Note: the PDK is modified. The flow below ran on IHP SG13G2 with a modified .lib file, in which the cells' delays, pin capacitances and power were randomly rescaled. The results are therefore not those of the original IHP SG13G2. The other PDK files (.lef, .gds, wire RC) are unchanged.

### src/rtl/seq_mul_div_unit.sv
// Unsigned sequential shift-add multiplier / restoring divider.
// One iteration per clock, start/busy/done handshake, held results.
module seq_mul_div_unit #(
    parameter int WIDTH = 4
) (
    input  logic             clk,
    input  logic             rst_n,
    input  logic             mul_st,
    input  logic             div_st,
    input  logic [WIDTH-1:0] op_a,
    input  logic [WIDTH-1:0] op_b,
    output logic             busy,
    output logic             done,
    output logic             err,
    output logic [WIDTH-1:0] res_hi,
    output logic [WIDTH-1:0] res_lo
);

    localparam int CNT_W = (WIDTH > 2) ? $clog2(WIDTH) : 1;

    typedef enum logic [1:0] {
        IDLE,
        MUL_STEP,
        DIV_STEP,
        FIN
    } state_t;

    state_t           state;
    state_t           state_nx;
    logic [CNT_W-1:0] cnt;
    logic [WIDTH:0]   hi;
    logic [WIDTH-1:0] lo;
    logic [WIDTH-1:0] opnd;
    logic             err_q;

    logic             accept;
    logic             illegal;
    logic             div_zero;
    logic             last;
    logic [WIDTH:0]   sum;
    logic [WIDTH:0]   shl;
    logic [WIDTH:0]   hi_nx;
    logic [WIDTH-1:0] lo_nx;

    assign last     = (cnt == CNT_W'(WIDTH - 1));
    assign div_zero = accept & ~mul_st & (op_b == '0);
    assign err      = err_q;

    always_ff @(posedge clk or negedge rst_n) begin
        if (!rst_n) begin
            state <= IDLE;
        end else begin
            state <= state_nx;
        end
    end

    always_comb begin
        state_nx = state;
        busy     = 1'b0;
        done     = 1'b0;
        accept   = 1'b0;
        illegal  = 1'b0;
        unique case (state)
            IDLE: begin
                if (mul_st ^ div_st) begin
                    accept = 1'b1;
                    if (mul_st) begin
                        state_nx = MUL_STEP;
                    end else if (op_b == '0) begin
                        state_nx = FIN;
                    end else begin
                        state_nx = DIV_STEP;
                    end
                end else if (mul_st & div_st) begin
                    illegal = 1'b1;
                end
            end
            MUL_STEP: begin
                busy = 1'b1;
                if (last) state_nx = FIN;
            end
            DIV_STEP: begin
                busy = 1'b1;
                if (last) state_nx = FIN;
            end
            FIN: begin
                done     = 1'b1;
                state_nx = IDLE;
            end
            default: state_nx = IDLE;
        endcase
    end

    // One iteration of whichever operation is in flight.
    always_comb begin
        sum   = lo[0] ? ({1'b0, hi[WIDTH-1:0]} + {1'b0, opnd}) : hi;
        shl   = {hi[WIDTH-1:0], lo[WIDTH-1]};
        hi_nx = hi;
        lo_nx = lo;
        if (state == MUL_STEP) begin
            hi_nx = {1'b0, sum[WIDTH:1]};
            lo_nx = {sum[0], lo[WIDTH-1:1]};
        end else if (state == DIV_STEP) begin
            if (shl >= {1'b0, opnd}) begin
                hi_nx = shl - {1'b0, opnd};
                lo_nx = {lo[WIDTH-2:0], 1'b1};
            end else begin
                hi_nx = shl;
                lo_nx = {lo[WIDTH-2:0], 1'b0};
            end
        end
    end

    // Results are loaded on the edge entering FIN so they are valid with done.
    always_ff @(posedge clk or negedge rst_n) begin
        if (!rst_n) begin
            cnt    <= '0;
            hi     <= '0;
            lo     <= '0;
            opnd   <= '0;
            err_q  <= 1'b0;
            res_hi <= '0;
            res_lo <= '0;
        end else begin
            err_q <= illegal | div_zero;
            if (accept) begin
                opnd <= mul_st ? op_a : op_b;
                lo   <= mul_st ? op_b : op_a;
                hi   <= '0;
                cnt  <= '0;
                if (div_zero) begin
                    res_hi <= op_a;
                    res_lo <= '1;
                end
            end else if (busy) begin
                hi  <= hi_nx;
                lo  <= lo_nx;
                cnt <= last ? '0 : cnt + 1'b1;
                if (last) begin
                    res_hi <= hi_nx[WIDTH-1:0];
                    res_lo <= lo_nx;
                end
            end
        end
    end

endmodule

### config.mk
export PLATFORM = ihp-sg13g2
export DESIGN_NAME = seq_mul_div_unit
export DESIGN_NICKNAME = d
export VERILOG_FILES = /design/src/rtl/seq_mul_div_unit.sv
export SDC_FILE = /design/constraint.sdc
export NUM_CORES = 1
export LEC_CHECK = 0
export ABC_AREA = 1
export BUFFER_PORTS_ARGS = -buffer_cell sg13g2_buf_2
export CORE_MARGIN = 18
export CORE_UTILIZATION = 59
export DETAILED_ROUTE_END_ITERATION = 10
export GPL_TIMING_DRIVEN = 0
export LIB_FILES = /design/modified/sg13g2_stdcell_typ_1p20V_25C.lib
export PLACE_DENSITY = 0.79
export SYNTH_ARGS = -nofsm -noshare
export SYNTH_HDL_FRONTEND = slang
export SYNTH_SLANG_ARGS = --single-unit
export TNS_END_PERCENT = 10
### constraint.sdc
create_clock -name clk -period 2.3 [get_ports clk]
set_input_delay 0.46 -clock clk [delete_from_list [all_inputs] [get_ports clk]]
set_output_delay 0.46 -clock clk [all_outputs]
set_load 0.03 [all_outputs]
### ihp-sg13g2_excerpts/config.mk
# From ihp-sg13g2/config.mk (excerpt)
# The design's config.mk overrides what is set with ?=.
export DONT_USE_CELLS += \
sg13g2_lgcp_1 \
sg13g2_sighold \
sg13g2_slgcp_1 \
sg13g2_dfrbp_2
export IO_PLACER_V ?= Metal2
export IO_PLACER_H ?= Metal3
export CORE_MARGIN ?= 17.5
export PLACE_DENSITY ?= 0.65
export MIN_ROUTING_LAYER    ?= Metal2
export MAX_ROUTING_LAYER    ?= Metal5
### ihp-sg13g2_excerpts/tech.lef
# From ihp-sg13g2/lef/sg13g2_tech.lef (excerpt)
LAYER Metal2
  TYPE ROUTING ;
  DIRECTION VERTICAL ;
  PITCH 0.48 ;
  WIDTH 0.20 ;
END Metal2
LAYER Metal3
  TYPE ROUTING ;
  DIRECTION HORIZONTAL ;
  PITCH 0.42 ;
  WIDTH 0.20 ;
END Metal3
LAYER Metal4
  TYPE ROUTING ;
  DIRECTION VERTICAL ;
  PITCH 0.48 ;
  WIDTH 0.20 ;
END Metal4
LAYER Metal5
  TYPE ROUTING ;
  DIRECTION HORIZONTAL ;
  PITCH 0.42 ;
  WIDTH 0.20 ;
END Metal5
# From ihp-sg13g2/lef/sg13g2_stdcell.lef (excerpt)
SITE CoreSite
  CLASS CORE ;
  SIZE 0.48 BY 3.78 ;
END CoreSite
### ihp-sg13g2_excerpts/setRC.tcl
# From ihp-sg13g2/setRC.tcl (excerpt)
# kohm/um and pF/um, for estimates until the routed wires are extracted.
set_layer_rc -layer Metal2 -resistance 2.53519E-03 -capacitance 1.69121E-04
set_layer_rc -layer Metal3 -resistance 1.54329E-03 -capacitance 1.82832E-04
set_layer_rc -layer Metal4 -resistance 6.31424E-04 -capacitance 1.66454E-04
set_layer_rc -layer Metal5 -resistance 6.84051E-04 -capacitance 8.57431E-05
set_wire_rc -signal -resistance 2.07259E-03 -capacitance 1.73072E-04
set_wire_rc -clock -resistance 2.48603E-03 -capacitance 1.44812E-04
### ihp-sg13g2_excerpts/modified/cells.lib
/* modified .lib (not the original values) */
/* An excerpt, not the whole library; the values are the modified ones that the flow read. Cells:
   for some kinds of gate, the type with the most total area after synthesis (run 1). It also covers
   part of the worst setup path after synthesis (run 1). Delay tables are given for some arcs of
   that path, cut to the rows and columns near its slews and loads. Of an arc's conditions, only
   those that set its delay on the path are kept. The other tables are samples, cut to their first
   index points. Other cells, attributes and tables are omitted. */
/* /design/modified/sg13g2_stdcell_typ_1p20V_25C.lib (modified) */
library (sg13g2_stdcell_typ_1p20V_25C) {
  delay_model : table_lookup;
  capacitive_load_unit (1,pf);
  leakage_power_unit : "1pW";
  time_unit : "1ns";
  voltage_unit : "1V";
  input_threshold_pct_fall : 50;
  input_threshold_pct_rise : 50;
  nom_voltage : 1.2;
  output_threshold_pct_fall : 50;
  output_threshold_pct_rise : 50;
  slew_lower_threshold_pct_fall : 20;
  slew_lower_threshold_pct_rise : 20;
  slew_upper_threshold_pct_fall : 80;
  slew_upper_threshold_pct_rise : 80;
  power_lut_template (POWER_7x7ds1) {
    variable_1 : input_transition_time;
    variable_2 : total_output_net_capacitance;
  }
  lu_table_template (TIMING_DELAY_7x7ds1) {
    variable_1 : input_net_transition;
    variable_2 : total_output_net_capacitance;
  }
  power_lut_template (passive_POWER_7x1ds1) {
    variable_1 : input_transition_time;
  }
  cell (sg13g2_a21oi_1) {
    area : 9.072;
    cell_leakage_power : 97.3055;
    pin (Y) {
      direction : "output";
      function : "!((A1*A2)+B1)";
      timing () {
        related_pin : "B1";
        timing_sense : negative_unate;
        timing_type : combinational;
        when : "(A1 * !A2)";
        cell_rise (TIMING_DELAY_7x7ds1) {
          index_1 ("0.0186, 0.0966, 0.174");
          index_2 ("0.001, 0.0234");
          values ( \
            "0.0703604, 0.282832", \
            "0.113644, 0.338859", \
            "0.14002, 0.39229" \
          );
        }
      }
      internal_power () {
        related_pin : "B1";
        rise_power (POWER_7x7ds1) {
          index_1 ("0.0186, 0.0966");
          index_2 ("0.001, 0.0234");
          values ( \
            "0.00365993, 0.00439017", \
            "0.00356292, 0.00398402" \
          );
        }
      }
    }
    pin (A1) {
      direction : "input";
      capacitance : 0.00346601;
    }
    pin (A2) {
      direction : "input";
      capacitance : 0.00350691;
    }
    pin (B1) {
      direction : "input";
      capacitance : 0.00331003;
    }
  }
  cell (sg13g2_buf_2) {
    area : 9.072;
    cell_leakage_power : 110.742;
    pin (X) {
      direction : "output";
      function : "A";
      timing () {
        related_pin : "A";
        timing_sense : positive_unate;
        timing_type : combinational;
        cell_rise (TIMING_DELAY_7x7ds1) {
          index_1 ("0.0186, 0.0966, 0.174");
          index_2 ("0.001, 0.0468, 0.078");
          values ( \
            "0.0975588, 0.219591, 0.295743", \
            "0.162705, 0.286618, 0.362686", \
            "0.204855, 0.331346, 0.407531" \
          );
        }
      }
    }
    pin (A) {
      direction : "input";
      capacitance : 0.00288119;
    }
  }
  cell (sg13g2_dfrbpq_1) {
    area : 48.9888;
    cell_leakage_power : 316.52;
    pin (Q) {
      direction : "output";
      function : "IQ";
      timing () {
        related_pin : "CLK";
        timing_sense : non_unate;
        timing_type : rising_edge;
        cell_rise (TIMING_DELAY_7x7ds1) {
          index_1 ("0.0186, 0.0966");
          index_2 ("0.0234, 0.039, 0.0648");
          values ( \
            "0.345627, 0.4132, 0.525318", \
            "0.405135, 0.472889, 0.584448" \
          );
        }
      }
    }
    pin (CLK) {
      direction : "input";
      capacitance : 0.00312974;
      internal_power () {
        rise_power (passive_POWER_7x1ds1) {
          index_1 ("0.0186, 0.0966, 0.174");
          values ( \
            "0.0149132, 0.0143917, 0.0144273" \
          );
        }
      }
    }
    pin (D) {
      direction : "input";
      capacitance : 0.00160417;
    }
    pin (RESET_B) {
      direction : "input";
      capacitance : 0.00574793;
    }
    ff (IQ,IQN) {
      clear : "RESET_B'";
      clocked_on : "CLK";
      next_state : "D";
    }
  }
  cell (sg13g2_inv_1) {
    area : 5.4432;
    cell_leakage_power : 57.3329;
    pin (Y) {
      direction : "output";
      function : "!(A)";
      timing () {
        related_pin : "A";
        timing_sense : negative_unate;
        timing_type : combinational;
        cell_rise (TIMING_DELAY_7x7ds1) {
          index_1 ("0.0186, 0.0966");
          index_2 ("0.001, 0.0234");
          values ( \
            "0.0329035, 0.135835", \
            "0.0637334, 0.203806" \
          );
        }
      }
    }
    pin (A) {
      direction : "input";
      capacitance : 0.00352696;
    }
  }
  cell (sg13g2_inv_4) {
    area : 10.8864;
    pin (Y) {
      direction : "output";
      function : "!(A)";
      timing () {
        related_pin : "A";
        timing_sense : negative_unate;
        timing_type : combinational;
        cell_fall (TIMING_DELAY_7x7ds1) {
          index_1 ("0.174, 0.3294, 0.6408");
          index_2 ("0.001, 0.0936, 0.156");
          values ( \
            "0.0638942, 0.242603, 0.314187", \
            "0.0797677, 0.323928, 0.416122", \
            "0.101266, 0.443781, 0.568683" \
          );
        }
      }
    }
    pin (A) {
      direction : "input";
      capacitance : 0.013802;
    }
  }
  cell (sg13g2_nand2_1) {
    area : 7.2576;
    cell_leakage_power : 55.247;
    pin (Y) {
      direction : "output";
      function : "!(A*B)";
      timing () {
        related_pin : "A";
        timing_sense : negative_unate;
        timing_type : combinational;
        cell_rise (TIMING_DELAY_7x7ds1) {
          index_1 ("0.0186, 0.0966, 0.174");
          index_2 ("0.001, 0.0234");
          values ( \
            "0.0399837, 0.152874", \
            "0.0769219, 0.227943", \
            "0.0953556, 0.287422" \
          );
        }
      }
    }
    pin (A) {
      direction : "input";
      capacitance : 0.00294365;
    }
    pin (B) {
      direction : "input";
      capacitance : 0.00303768;
    }
  }
  cell (sg13g2_nor2_1) {
    area : 7.2576;
    cell_leakage_power : 48.9249;
    pin (Y) {
      direction : "output";
      function : "!(A+B)";
      internal_power () {
        related_pin : "B";
        rise_power (POWER_7x7ds1) {
          index_1 ("0.0186, 0.0966, 0.174");
          index_2 ("0.001, 0.0234, 0.039");
          values ( \
            "0.00242614, 0.00287993, 0.00288265", \
            "0.00233554, 0.00260482, 0.0026434", \
            "0.0025029, 0.0025808, 0.00260147" \
          );
        }
      }
    }
    pin (A) {
      direction : "input";
      capacitance : 0.0031319;
    }
    pin (B) {
      direction : "input";
      capacitance : 0.00300663;
    }
  }
  cell (sg13g2_nor2_2) {
    area : 10.8864;
    pin (Y) {
      direction : "output";
      function : "!(A+B)";
      timing () {
        related_pin : "A";
        timing_sense : negative_unate;
        timing_type : combinational;
        cell_rise (TIMING_DELAY_7x7ds1) {
          index_1 ("0.0186, 0.0966");
          index_2 ("0.0234, 0.039");
          values ( \
            "0.118947, 0.169747", \
            "0.153326, 0.205017" \
          );
        }
      }
      timing () {
        related_pin : "B";
        timing_sense : negative_unate;
        timing_type : combinational;
        cell_rise (TIMING_DELAY_7x7ds1) {
          index_1 ("0.0186, 0.0966");
          index_2 ("0.001, 0.0234, 0.039, 0.0648");
          values ( \
            "0.0347882, 0.111235, 0.162372, 0.246132", \
            "0.0577751, 0.149231, 0.201516, 0.285863" \
          );
        }
      }
    }
    pin (A) {
      direction : "input";
      capacitance : 0.00597742;
    }
    pin (B) {
      direction : "input";
      capacitance : 0.00577245;
    }
  }
  cell (sg13g2_nor2b_1) {
    area : 9.072;
    pin (Y) {
      direction : "output";
      function : "!(A+!B_N)";
      timing () {
        related_pin : "B_N";
        timing_sense : positive_unate;
        timing_type : combinational;
        cell_rise (TIMING_DELAY_7x7ds1) {
          index_1 ("0.0186, 0.0966, 0.174");
          index_2 ("0.001, 0.0234");
          values ( \
            "0.0805175, 0.227583", \
            "0.11808, 0.265423", \
            "0.142228, 0.289773" \
          );
        }
      }
    }
    pin (A) {
      direction : "input";
      capacitance : 0.00301118;
    }
    pin (B_N) {
      direction : "input";
      capacitance : 0.00233391;
    }
  }
  cell (sg13g2_o21ai_1) {
    area : 9.072;
    cell_leakage_power : 73.4512;
    pin (Y) {
      direction : "output";
      function : "!((A1+A2)*B1)";
      timing () {
        related_pin : "A1";
        timing_sense : negative_unate;
        timing_type : combinational;
        cell_rise (TIMING_DELAY_7x7ds1) {
          index_1 ("0.0186, 0.0966");
          index_2 ("0.001, 0.0234, 0.039");
          values ( \
            "0.114299, 0.382402, 0.565983", \
            "0.163046, 0.437815, 0.621879" \
          );
        }
      }
    }
    pin (A1) {
      direction : "input";
      capacitance : 0.00458531;
    }
    pin (A2) {
      direction : "input";
      capacitance : 0.00454322;
    }
    pin (B1) {
      direction : "input";
      capacitance : 0.0043651;
    }
  }
  cell (sg13g2_xnor2_1) {
    area : 14.5152;
    cell_leakage_power : 97.3835;
    pin (Y) {
      direction : "output";
      function : "!(A^B)";
      timing () {
        related_pin : "A";
        timing_sense : non_unate;
        timing_type : combinational;
        cell_rise (TIMING_DELAY_7x7ds1) {
          index_1 ("0.0186, 0.0966, 0.174");
          index_2 ("0.001, 0.0234");
          values ( \
            "0.0582038, 0.199464", \
            "0.0876734, 0.233884", \
            "0.105981, 0.263613" \
          );
        }
      }
    }
    pin (A) {
      direction : "input";
      capacitance : 0.00601532;
    }
    pin (B) {
      direction : "input";
      capacitance : 0.00544449;
    }
  }
}
Results with the modified .lib:
======== Word-level counts from Yosys, hierarchy flattened ========
Cells that the tools add are included.
cells by class
  $add $sub $neg .......................... 3
  multiply operators ...................... 0
  divide/modulo/power cells ............... 0
  order comparisons ....................... 1
  eq/ne operators ......................... 7
  shift-type cells ........................ 0
  mux-type cells .......................... 36
  bitwise logic cells ..................... 6
  reductions and logical operators ........ 9
operators by type and width
  operator                                                         number
  4-bit two-way mux                                                14
  5-bit two-way mux                                                6
  2-bit two-way mux                                                6
  1-bit two-way mux                                                9
  2-bit == test, second input constant                             3
  2-bit one-hot mux with 3 select lines                            1
  4-bit by 4-bit adder with 5-bit output                           1
  5-bit by 4-bit >= comparator with 1-bit output                   1
  5-bit by 4-bit subtractor with 5-bit output                      1
  4-bit zero test                                                  1
  2-bit by 1-bit != test with 1-bit output, second input constant  2
  2-bit AND reduction                                              2
  2-bit nonzero test                                               2
  1-bit bitwise AND                                                3
  3-bit AND reduction                                              1
  3-bit nonzero test                                               1
  2-bit by 1-bit adder with 2-bit output, second input constant    1
  2-bit by 1-bit == test with 1-bit output, second input constant  1
  2-bit zero test                                                  1
  2-bit != test, second input constant                             1
  2-bit OR reduction                                               1
  1-bit inverter                                                   1
  1-bit OR                                                         1
  1-bit bitwise XOR                                                1
word-level totals
  flip-flop bits (word level) ............. 26
  bits in latches ......................... 0
  memory bits (writable) .................. 0
  ROM bits ................................ 0
  input port bits ......................... 12
  logic and storage cells ................. 71
  memories kept ........................... 0

======== Longest topological paths before layout ========
Gate-level depths: netlist (run 1).
  depth after elaboration ................. 7
  depth in mapped cells ................... 15

======== Worst setup path before layout (run 1) ========
No wires, ideal clock.
  path kind ............................... register -> register
  start ................................... register state[0]
  end ..................................... register res_hi[1]
  library setup time ...................... 0.185 ns
  data arrival time ....................... 1.585 ns
  data required time ...................... 2.115 ns
  setup slack ............................. 0.530 ns
  cell stages (with the launch flop) ...... 12
  path through ............................ dfrbpq_1 > inv_4 > nor2_2 > nor2_2 > inv_8 > nor2_1 > nor2_2 > inv_4 > a21oi_1 > nor2b_1 > nor2_1 > inv_1
on the way
  elaborated cells between the ends (all ways) .. 17
  classes of those cells .................. 3 x eq/ne; 7 x mux; 2 x bitwise; 5 x reduce/logical
RTL lines
  item                                                                              line  RTL
  start: declaration                                                                28    state_t state;
  start signal: assignment                                                          53    state <= state_nx;
  2-bit by 1-bit == test with 1-bit output / 2-bit == test (equally long branches)  63    unique case (state)
  2-bit OR reduction (no source line) *                                             n/a
  1-bit two-way mux *                                                               63
  named net busy                                                                    12    output logic busy,
  2-bit nonzero test (no source line) *                                             n/a
  3-bit AND reduction (no source line) *                                            n/a
  end signal: assignment                                                            132   res_hi <= op_a;
  end signal: assignment                                                            140   res_hi <= hi_nx[WIDTH-1:0];
  end: declaration                                                                  15    output logic [WIDTH-1:0] res_hi,
The timed path passes the listed nets; every way through them passes the cells marked *. The select of a mux whose other input is x is not followed.
A chain may end at the register's enable or synchronous reset.

======== Worst setup path after layout (run 1) ========
  start ................................... register state[0]
  end ..................................... register lo[2]
on the way
  cells in the longest elaborated chain, start to end .. 5
  elaborated cells between the ends (all ways) .. 11
  classes of those cells .................. 2 x eq/ne; 6 x mux; 3 x reduce/logical
ends and longest elaborated chain
  item                    line     RTL
  2-bit == test           63, 103
  4-bit two-way mux       103      end else if (state == DIV_STEP) begin
  4-bit two-way mux       100      if (state == MUL_STEP) begin
  4-bit two-way mux       135      end else if (busy) begin
  4-bit two-way mux       126      if (accept) begin
  end signal: assignment  128      lo <= mul_st ? op_b : op_a;
  end signal: assignment  137      lo <= lo_nx;
  end: declaration        32       logic [WIDTH-1:0] lo;
Several ways; a longest one is shown, not always the timed one. The select of a mux whose other input is x is not followed.

======== The excerpt's cells in the synthesized netlist (run 1) ========
instances and area
  library cell                   number  area (um^2)
  dfrbpq_1                       26      1273.7
  nor2_1                         73      529.8
  a21oi_1                        25      226.8
  inv_1                          40      217.7
  nor2b_1                        13      117.9
  xnor2_1                        6       87.1
  nor2_2                         7       76.2
  nand2_1                        4       29.0
  buf_2                          3       27.2
  inv_4                          2       21.8
  o21ai_1                        2       18.1
  types not in the excerpt (12)  50      584.0
  all cells                      251     3209.4

======== Worst setup path after synthesis (run 1), arc by arc ========
No wires, ideal clock.
start of the path
  path kind ............................... register -> register
  clock arrival at the launching flip-flop .. 0.0000 ns
arc by arc
  library cell  arc     edge in and out  input transition (ns)  fanout  load capacitance (pF)  cell delay (ns)  output arrival (ns)
  dfrbpq_1      CLK->Q  rise->rise       0.0000                 3       0.0259                 0.3423           0.3423
  inv_4         A->Y    rise->fall       0.1765                 2       0.0086                 0.0788           0.4211
  nor2_2        B->Y    fall->rise       0.0580                 7       0.0292                 0.1496           0.5706
  nor2_2        A->Y    rise->fall       0.1567                 9       0.0535                 0.1793           0.7500
  inv_8         A->Y    fall->rise       0.1316                 7       0.0489                 0.0978           0.8478
  nor2_1        B->Y    rise->fall       0.0806                 2       0.0095                 0.0740           0.9218
  nor2_2        A->Y    fall->rise       0.0786                 7       0.0330                 0.1772           1.0990
  inv_4         A->Y    rise->fall       0.1838                 10      0.0383                 0.1386           1.2376
  a21oi_1       B1->Y   fall->rise       0.1007                 1       0.0024                 0.1288           1.3664
  nor2b_1       B_N->Y  rise->rise       0.0964                 1       0.0031                 0.1317           1.4981
  nor2_1        B->Y    rise->fall       0.0571                 1       0.0035                 0.0442           1.5423
  inv_1         A->Y    fall->rise       0.0347                 1       0.0016                 0.0422           1.5845
at the end point
  data arrival time ....................... 1.5845 ns
  data required time ...................... 2.1148 ns
  setup slack ............................. 0.5303 ns

Results with the modified .lib:
==> key figures, run 1 <==
Synthesis
  • Yosys reg bits: 26
  • Commonest cells in the netlist: 73 x nor2_1, 40 x inv_1, 26 x dfrbpq_1
  • Top_reg_cell synth: dfrbpq_1
  • Syn Area/Cell: 12.8 um2
  • Synth warnings: 1
  • Most frequent cell after synthesis: nor2_1
  • Post-synthesis cell area: 0.00321 mm2
  • Area contributors post-synth: dfrbpq_1 40%, nor2_1 17%, a21oi_1 7.1%, inv_1 6.8%, nor3_1 4.2%
  • Post-synthesis sequential area ratio: 39.7%
  • Post-synth cell types: 23
  • Syn Nets: 263
  • Synth top area share: between 30 and 40%
  • Post-synth top area cell: dfrbpq_1
  • Mapped Cells: 251

Final layout
  • # fillers: around 270
  • ANT cells: 0
  • Register cell area after layout: 0.00128 mm2
  • Utilization after layout: 69.5%
  • Synthesis-to-layout area growth: 14.2%
  • Share of cells above drive strength 1: 20.5%
  • Nets: between 300 and 400
  • Non-filler cells, final: 298
  • Final Cell Area: 0.00367 mm2
  • Multi-input logic area: 0.00161 mm2

STA
  • Max-fanout violation count: 0
  • Final setup violation count: 0
  • Worst Tran Pin Value: 0.455 ns
  • RSZ-0062 raised after global routing: yes
  • Fin. max-slew vios: 0
  • Final critical-path required period: 2.13 ns
  • Clock Skew: 0.00708 ns
  • Relative slew slack: between 80% and 90%
  • WHS: 0.376 ns
  • Final period util: 92.6%
  • Max Clk Rate: around 470 MHz
  • Final hold viol count: 0

Floorplan
  • Row cnt: 19
  • Die Ht: 110 um
  • # Taps: 0
  • Starting density of the core: 60.9%
  • Die area: about 0.012 mm2
  • Core box area: 0.00527 mm2
  • Die Span X: roughly 110 um
  • Num ports: 23

Pwr
  • Leakage Power: 68.2 nW
  • VDD IR-drop max: between 0.005 and 0.006 V
  • Net load switching power: 0.992 mW
  • Int Power: 1.91 mW
  • PD cells: roughly 800 mW/mm2
  • Comb power frac: 47.6%
  • Sequential power share: 45.6%
  • Clock share of power: 6.8%
  • Sw frac: about a third

Hold path
  • Worst min path class: in -> reg
  • Hold Startpoint: div_st

Global routing
  • Total gr overflow: 0
  • First-pass GRT wire length: 9.91 mm
  • Number of global-route vias before repair: between 1500 and 2000
  • Antenna violations before repair: 0
  • GRT Total Usage: under 10%
  • Largest net degree at the start of global routing: 9

Placed design
  • Routability cong.: 0.487
  • Placed cell count: 285
  • Port Buffers: 22
  • Hpwl dp: 4.82 mm
  • Cell Area, Placed: around 0.0035 mm2

Drt
  • Initial DRC count: 110
  • Drt pass-1 iters: 4
  • Vias/cell: 5.57
  • Drt total wl: 5.92 mm
  • Vias: 1661
  • DRC Markers: 0
  • WL/cell: a little under 20 um
  • Post-route ant nets: 0

Worst setup path
  • Critical Path Fanout Max: 8
  • Worst setup SP type: flop
  • Data required time of the worst path: approximately 2.5 ns
  • Data arrival, critical path: approximately 2.3 ns
  • Worst r2r src: state[0]$_DFFE_PN0P_
  • Crit path capture type: flop
  • Critical path origin: state[0]$_DFFE_PN0P_
  • Path type of the worst setup path: reg -> reg

Clock network
  • Clock transition at path regs: 0.09 ns
  • CTS root buf: buf_4
  • Longest Clk Path Bufs: 2
  • CTS tree: built
  • CTS HTree Levels: 2
  • TritonCTS buffer count: 5
  • CTS Sinks: 26
  • Worst skew pair latency: 0.38 ns
  • CTS hold repair buffers: 0

Job
  • Number of max-cap violations: 0

Status
  • Status: finished clean
-- stage by stage --
step | setup TNS (ns) | power, mW | setup slack (ns)
after floorplan | 0 | 2.35 | 0.530
after global placement | 0 | 2.61 | 0.160
after detailed placement | -4.34 | 2.68 | -0.447
after CTS | 0 | 2.88 | 0.0462
after global routing | -0.0174 | 3.09 | -0.0174
final | 0 | 2.90 | 0.171
-- logic make-up after synthesis --
kind of cell	share of synthesized area, %
buf+inv	10.2
simple gates	31.2
compound gates	13.9
flops	39.7
xor+xnor	4.97
-- worst max-delay path, stage by stage (launching register included) --
cell and delay, ns:
dfrbpq_2 0.37, nor2_2 0.10, inv_2 0.10, nor2_2 0.20
buf_8 0.23, buf_2 0.25, buf_2 0.25, buf_4 0.25
a21oi_1 0.14, inv_1 0.07
-- state kept, by name, indices dropped and copies added (netlist names) --
signal	flops
err	1
hi	5
opnd	4
res_lo	4
state	2
res_hi	4
cnt	2
lo	4
-- timing repair --
item | CTS | global route
pin swaps | 2 | 2
setup buffers | 1 | 5
gates cloned | 0 | 0
resized for setup | 7 | 3
endpoints found under the setup margin | 16 | 9
-- worst paths after layout --
check / endpoint / slack [ns] / cells past startpoint
worst max-delay path: lo[2]$_DFFE_PN0P_ / 0.17 / 9
worst min register to register: cnt[1]$_DFFE_PN0P_ / 0.48 / 2
min in group asynchronous: opnd[2]$_DFFE_PN0P_ / 1.02 / 3
worst min-delay path: err$_DFF_PN0_ / 0.38 / 3
worst max register to register: lo[2]$_DFFE_PN0P_ / 0.17 / 9
max in group asynchronous: res_lo[3]$_DFFE_PN0P_ / 1.03 / 3
-- per-layer routing --
layer	vias to the layer above	track usage, %	wire length, um
Metal1	901	-	-
Metal4	2	0	254
Metal3	47	11.3	2600
Metal2	711	18.6	3070
Metal5	-	0	4
-- power groups by stage --
stage / Combinational [mW] / Clock (mW) / Sequential, mW
2_1_floorplan: 0.981 / 0 / 1.37
3_3_place_gp: 1.28 / 0 / 1.33
3_5_place_dp: 1.34 / 0 / 1.34
4_1_cts: 1.37 / 0.201 / 1.32
5_1_grt: 1.54 / 0.217 / 1.34
6_report: 1.38 / 0.196 / 1.32
-- layout by cell type (no fill, tap or decap) --
master	count
nor2_1	73
inv_1	42
buf_2	25
a21oi_1	25
dfrbpq_1	24
nor3_1	15
buf_1	15
nor2b_1	13
buf_4	8
nor2_2	7
a22oi_1	7
xnor2_1	6
inv_2	5
xor2_1	5
nand2_1	4
nor3_2	4
a221oi_1	3
a21oi_2	3
a21o_1	3
inv_4	2
o21ai_1	2
nor2b_2	2
dfrbpq_2	2
inv_8	1
nor4_2	1
buf_8	1
-- cell type report --
cell class	instances	share of cell area (%)
repair buffers	40	9.65
flip-flops and latches	26	34.9
clock inverters	2	0.297
plain buffers	4	1.34
inverters	48	8.02
multi-input cells	173	43.9
clock buffers	5	1.98
Note: power is estimated with default switching activity, not from simulation.
==> inputs of run 2 (changes only) <==
Settings changed: BUFFER_PORTS_ARGS -buffer_cell sg13g2_buf_2 to -buffer_cell sg13g2_buf_4.
Results with the modified .lib:
==> key figures, run 2 (synthesized netlist as in run 1, its figures left out) <==
STA
  • Setup_tns: 0 ns
  • Final setup violation count: 0
  • WHS: 0.345 ns
  • Final critical-path required period: 2.13 ns
  • Worst Tran Pin Value: 0.456 ns
  • RSZ-0062 raised after global routing: no
  • Relative slew slack: around four fifths
  • Max-fanout violation count: 0
  • Fin. max-slew vios: 0
  • Max Clk Rate: 469 MHz
  • Final period util: 92.6%
  • Final hold viol count: 0
  • Clock Skew: 0.00185 ns

Final layout
  • Biggest register: hi
  • Synthesis-to-layout area growth: 18.0%
  • Max reg flops: 5
  • Commonest non-fill, non-tap cells in the layout: 73 x nor2_1, 42 x inv_1, 30 x buf_4
  • Nets: 310
  • # fillers: between 200 and 300
  • Multi-input logic area: 0.00161 mm2
  • Share of cells above drive strength 1: 20.8%
  • Final Cell Area: 0.00379 mm2
  • Commonest non-fill, non-tap cell in the layout: nor2_1
  • ANT cells: 0
  • Register cell area after layout: 0.00128 mm2

Drt
  • Metal2 Wirelength: 3.07 mm
  • DR WL Metal3: roughly 2.6 mm
  • DRC Markers: 0
  • Initial DRC count: 95
  • Metal4 wire len: around 300 um
  • Drt total wl: 5.98 mm
  • Drt pass-1 iters: 4
  • WL/cell: 20.1 um
  • Post-route ant nets: 0
  • Vias: 1662
  • Vias/cell: between 5 and 6

Global routing
  • Antenna violations before repair: 0
  • GRT Total Usage: 7.33%
  • First-pass GRT wire length: 9.91 mm
  • Number of global-route vias before repair: 1706
  • Largest net degree at the start of global routing: 9
  • Total gr overflow: 0

Floorplan
  • Die Ht: 110 um
  • Die Span X: 110 um
  • Core box area: 0.00527 mm2
  • # Taps: 0
  • Num ports: 23
  • Starting density of the core: between 60% and 70%
  • Row cnt: 19
  • Die area: about 0.012 mm2

Clock network
  • CTS tree: built
  • CTS root buf: buf_4
  • CTS HTree Levels: 2
  • CTS Sinks: 26
  • Longest Clk Path Bufs: 2
  • Worst skew pair latency: 0.39 ns
  • Clock transition at path regs: approximately 0.09 ns
  • TritonCTS buffer count: 5

Worst setup path
  • Slowest stage delay, CP: between 0.3 and 0.4 ns
  • Data arrival, critical path: about 2.3 ns
  • Worst setup SP type: flop
  • Critical Path Fanout Max: 8
  • Crit path max-delay family: buffers and inverters
  • Data required time of the worst path: 2.51 ns
  • Crit path buf inv count: 6
  • CP max stage cell: dfrbpq_2
  • Path type of the worst setup path: reg -> reg
  • Cell breakdown of the critical path: nor2_2, inv_2, nor2_2, buf_8, buf_4, buf_2, buf_4, a21oi_1, inv_1
  • Crit path capture type: flop

Placed design
  • Port Buffers: 22
  • Routability cong.: 0.486
  • Cell Area, Placed: 0.00361 mm2
  • Hpwl dp: 4.85 mm

Pwr
  • Final total power: about 3.0 mW
  • VDD IR-drop max: 0.00565 V
  • PD cells: about 780 mW/mm2
  • Leakage Power: 64.3 nW

Hold path
  • Worst min path class: in -> reg

Job
  • Number of max-cap violations: 0

Status
  • Status: finished clean
-- run 2: what timing repair did --
action                                  CTS  global route
setup buffers                             1             6
endpoints found under the setup margin   16             6
resized for setup                         7             4
pin swaps                                 1             3
hold buffers                              0             0
-- run 2: final timing paths --
kind	from	endpoint	slack [ns]	depth (start not counted)
worst max register to register	state[0]$_DFFE_PN0P_	lo[3]$_DFFE_PN0P_	0.17	9
min in group asynchronous	rst_n	opnd[2]$_DFFE_PN0P_	0.81	2
max in group asynchronous	rst_n	hi[4]$_DFFE_PN0P_	0.87	3
worst min-delay path	div_st	err$_DFF_PN0_	0.35	3
worst min register to register	cnt[0]$_DFFE_PN0P_	cnt[0]$_DFFE_PN0P_	0.48	2
worst max-delay path	state[0]$_DFFE_PN0P_	lo[3]$_DFFE_PN0P_	0.17	9
-- run 2: layer usage --
| metal | GRT usage (%) | part of all wire, % |
|---|---|---|
| Metal5 | 0 | 0.23 |
| Metal4 | 0 | 5.1 |
| Metal3 | 11.1 | 43 |
| Metal2 | 19.3 | 51 |
-- run 2: tightest hold or removal path: stages --
cell and delay [ns]:
buf_4 0.11, inv_1 0.07, nor2_1 0.06
-- run 2: final cells by class --
cell class | instances | share of cell area (%)
clock inverter | 2 | 0.287
clock buffer | 5 | 1.92
multi-input combinational | 173 | 42.5
sequential | 26 | 33.7
timing repair buffer | 40 | 12.6
inverter | 48 | 7.76
buffer | 4 | 1.29
-- run 2: where the power goes --
group | switching, mW | total, mW | internal (mW)
registers | 0.117 | 1.32 | 1.21
logic | 0.777 | 1.43 | 0.654
clock network | 0.108 | 0.203 | 0.0950
-- run 2: through the flow --
stage,worst slack [ns],cells,util [%]
finish,0.170,298,71.8
CTS,0.0491,292,70.5
detailed placement,-0.429,284,68.4
global route,0.00741,298,71.8
floorplan,0.530,251,-
global placement,0.159,273,66.9
==> inputs of run 3 (changes only) <==
Settings changed: ABC_AREA 1 to default, MAX_ROUTING_LAYER from default to Metal4, PLACE_DENSITY 0.79 to 0.78, TNS_END_PERCENT 10 to default.
Results with the modified .lib:
==> key figures, run 3 <==
Drt
  • Vias: 2047
  • Drt total wl: between 7 and 8 mm
  • Drt pass-1 iters: 4
  • DRC Markers: 0
  • Post-route ant nets: 0
  • Vias/cell: roughly 6.5
  • Initial DRC count: 172
  • WL/cell: 24.5 um

Final layout
  • Utilization after layout: 80.3%
  • ANT cells: 0
  • Commonest non-fill, non-tap cells in the layout: 39 x buf_1, 34 x o21ai_1, 30 x buf_4
  • Synthesis-to-layout area growth: 27.0%
  • Biggest register: hi
  • Share of cells above drive strength 1: 23.8%
  • Commonest non-fill, non-tap cell in the layout: buf_1
  • Non-filler cells, final: 315
  • # fillers: 244
  • Max reg flops: 5
  • Final Cell Area: 0.00438 mm2
  • Nets: 326

Worst setup path
  • Critical Path Fanout Max: 6
  • Critical path origin: hi[0]$_DFFE_PN0P_
  • Crit path capture type: flop
  • Path type of the worst setup path: reg -> reg
  • Worst r2r src: hi[0]$_DFFE_PN0P_
  • Worst setup SP type: flop
  • Data arrival, critical path: 2.75 ns
  • Data required time of the worst path: 2.47 ns

Floorplan
  • Starting density of the core: 63.3%
  • Die Span X: between 100 and 150 um
  • Num ports: 23
  • # Taps: 0
  • Die area: 0.0126 mm2
  • Core box area: 0.00545 mm2
  • Die Ht: 112 um
  • Row cnt: 19

Clock network
  • CTS Sinks: 26
  • Clock transition at path regs: 0.10 ns
  • Worst skew pair latency: 0.38 ns
  • Longest Clk Path Bufs: 2
  • CTS tree: built
  • CTS root buf: buf_4
  • CTS hold repair buffers: 0
  • CTS HTree Levels: 2
  • TritonCTS buffer count: 5

Pwr
  • Final total power: 3.50 mW
  • Int Power: 2.36 mW
  • Net load switching power: 1.14 mW
  • Sw frac: between 30% and 40%
  • Leakage Power: about 59 nW
  • Sequential power share: roughly two fifths
  • VDD IR-drop max: about 0.0066 V
  • Comb power frac: 55.3%
  • Clock share of power: 6.1%
  • PD cells: approximately 800 mW/mm2

Synthesis
  • Syn Nets: 251
  • Post-synthesis cell area: 0.00345 mm2
  • Synth warnings: 1
  • Synth top area share: 37.0%
  • Mapped Cells: 239
  • Commonest cells in the netlist: 34 x o21ai_1, 26 x dfrbpq_1, 25 x nand2_1
  • Most frequent cell after synthesis: o21ai_1
  • Top_reg_cell synth: dfrbpq_1
  • Post-synthesis sequential area ratio: 37.0%
  • Syn Area/Cell: 14.4 um2
  • Post-synth cell types: 35
  • Area contributors post-synth: dfrbpq_1 37%, o21ai_1 9.0%, nand2_1 5.3%, a21oi_1 4.2%, buf_8 3.4%
  • Post-synth top area cell: dfrbpq_1
  • Yosys reg bits: 26

Global routing
  • GRT Total Usage: 12.3%
  • First-pass GRT wire length: 12.6 mm
  • Antenna violations before repair: 0
  • Number of global-route vias before repair: 2045
  • Total gr overflow: 0
  • Largest net degree at the start of global routing: 9

Placed design
  • Routability cong.: approximately 0.64
  • Placed cell count: around 280
  • Cell Area, Placed: approximately 0.0039 mm2
  • Port Buffers: 21
  • DP Worst Slack: -0.869 ns
  • Hpwl dp: ~5.6 mm

STA
  • Final setup violation count: 10
  • Clock Skew: 0.00863 ns
  • Max Clk Rate: 386 MHz
  • Final critical-path required period: 2.59 ns
  • Fin. max-slew vios: 0
  • Final period util: 112%
  • Max-fanout violation count: 0
  • Worst Tran Pin Value: about 0.44 ns
  • RSZ-0062 raised after global routing: yes
  • WHS: 0.322 ns
  • Setup_tns: -2.28 ns
  • Relative slew slack: 82.3%
  • Final hold viol count: 0
  • Worst setup margin: -0.287 ns

Hold path
  • Hold Startpoint: div_st
  • Worst min path class: in -> reg

Job
  • Number of max-cap violations: 0

Status
  • Violated checks: setup timing
  • Status: finished, violations left
run 3: changes by cell type after synthesis, sizes merged, moves of 13 or more:
cell and delta:
inv -37, o21ai +32, nor3 -13, nand2 +21, nor2 -65, buf +13
run 3: cells by family (layout without fill, tap and decap cells):
kind of cell / after synthesis / in the layout / share of synthesized area [%]
simple gates: 105 / 105 / 28.0
flops: 26 / 26 / 37.0
xor+xnor: 10 / 10 / 4.21
mux: 7 / 7 / 4.27
compound gates: 63 / 63 / 18.1
buf+inv: 28 / 104 / 8.53
run 3: worst paths after layout:
check	end	slack [ns]	depth (start not counted)
worst min register to register	cnt[0]$_DFFE_PN0P_	0.50	2
max in group asynchronous	res_hi[1]$_DFFE_PN0P_	0.87	3
worst max register to register	res_hi[1]$_DFFE_PN0P_	-0.29	10
worst max-delay path	res_hi[1]$_DFFE_PN0P_	-0.29	10
worst min-delay path	err$_DFF_PN0_	0.32	2
min in group asynchronous	hi[1]$_DFFE_PN0P_	0.81	2
run 3: power by group through the flow:
| stage | combinational, mW | sequential [mW] | clock, mW |
|---|---|---|---|
| finish | 1.93 | 1.35 | 0.212 |
| global route | 2.08 | 1.37 | 0.229 |
| detailed placement | 1.60 | 1.33 | 0 |
| CTS | 1.86 | 1.33 | 0.213 |
| global placement | 1.54 | 1.33 | 0 |
| floorplan | 1.15 | 1.37 | 0 |
run 3: worst max-delay path: stages, from the launching register on:
cell and delay (ns):
dfrbpq_2 0.36, buf_2 0.17, nand2b_2 0.10, a221oi_1 0.29
buf_2 0.27, o21ai_1 0.13, buf_4 0.21, buf_1 0.16
o21ai_1 0.23, and4_1 0.32, a221oi_1 0.14
run 3: layout make-up:
type                    count  area (um2)  share of cell area, %
multi-input cells         185        1920                   43.8
inverters                  11        74.4                   1.70
clock inverters             2        10.9                  0.249
repair buffers             72         826                   18.9
plain buffers              13         187                   4.27
clock buffers               6        79.8                   1.82
flip-flops and latches     26        1280                   29.3
run 3: per-layer routing:
metal,global-route usage (%),part of all wire (%),wire [um]
Metal2,22.8,49,3800
Metal5,-,0,0
Metal3,13.4,43,3340
Metal4,0.381,7.5,577
run 3: timing repair:
action	in CTS	in global routing
gates cloned	0	0
endpoints found under the setup margin	19	20
pin swaps	13	16
setup buffers	27	9
resized for setup	37	15
endpoints found under the hold margin	0	0
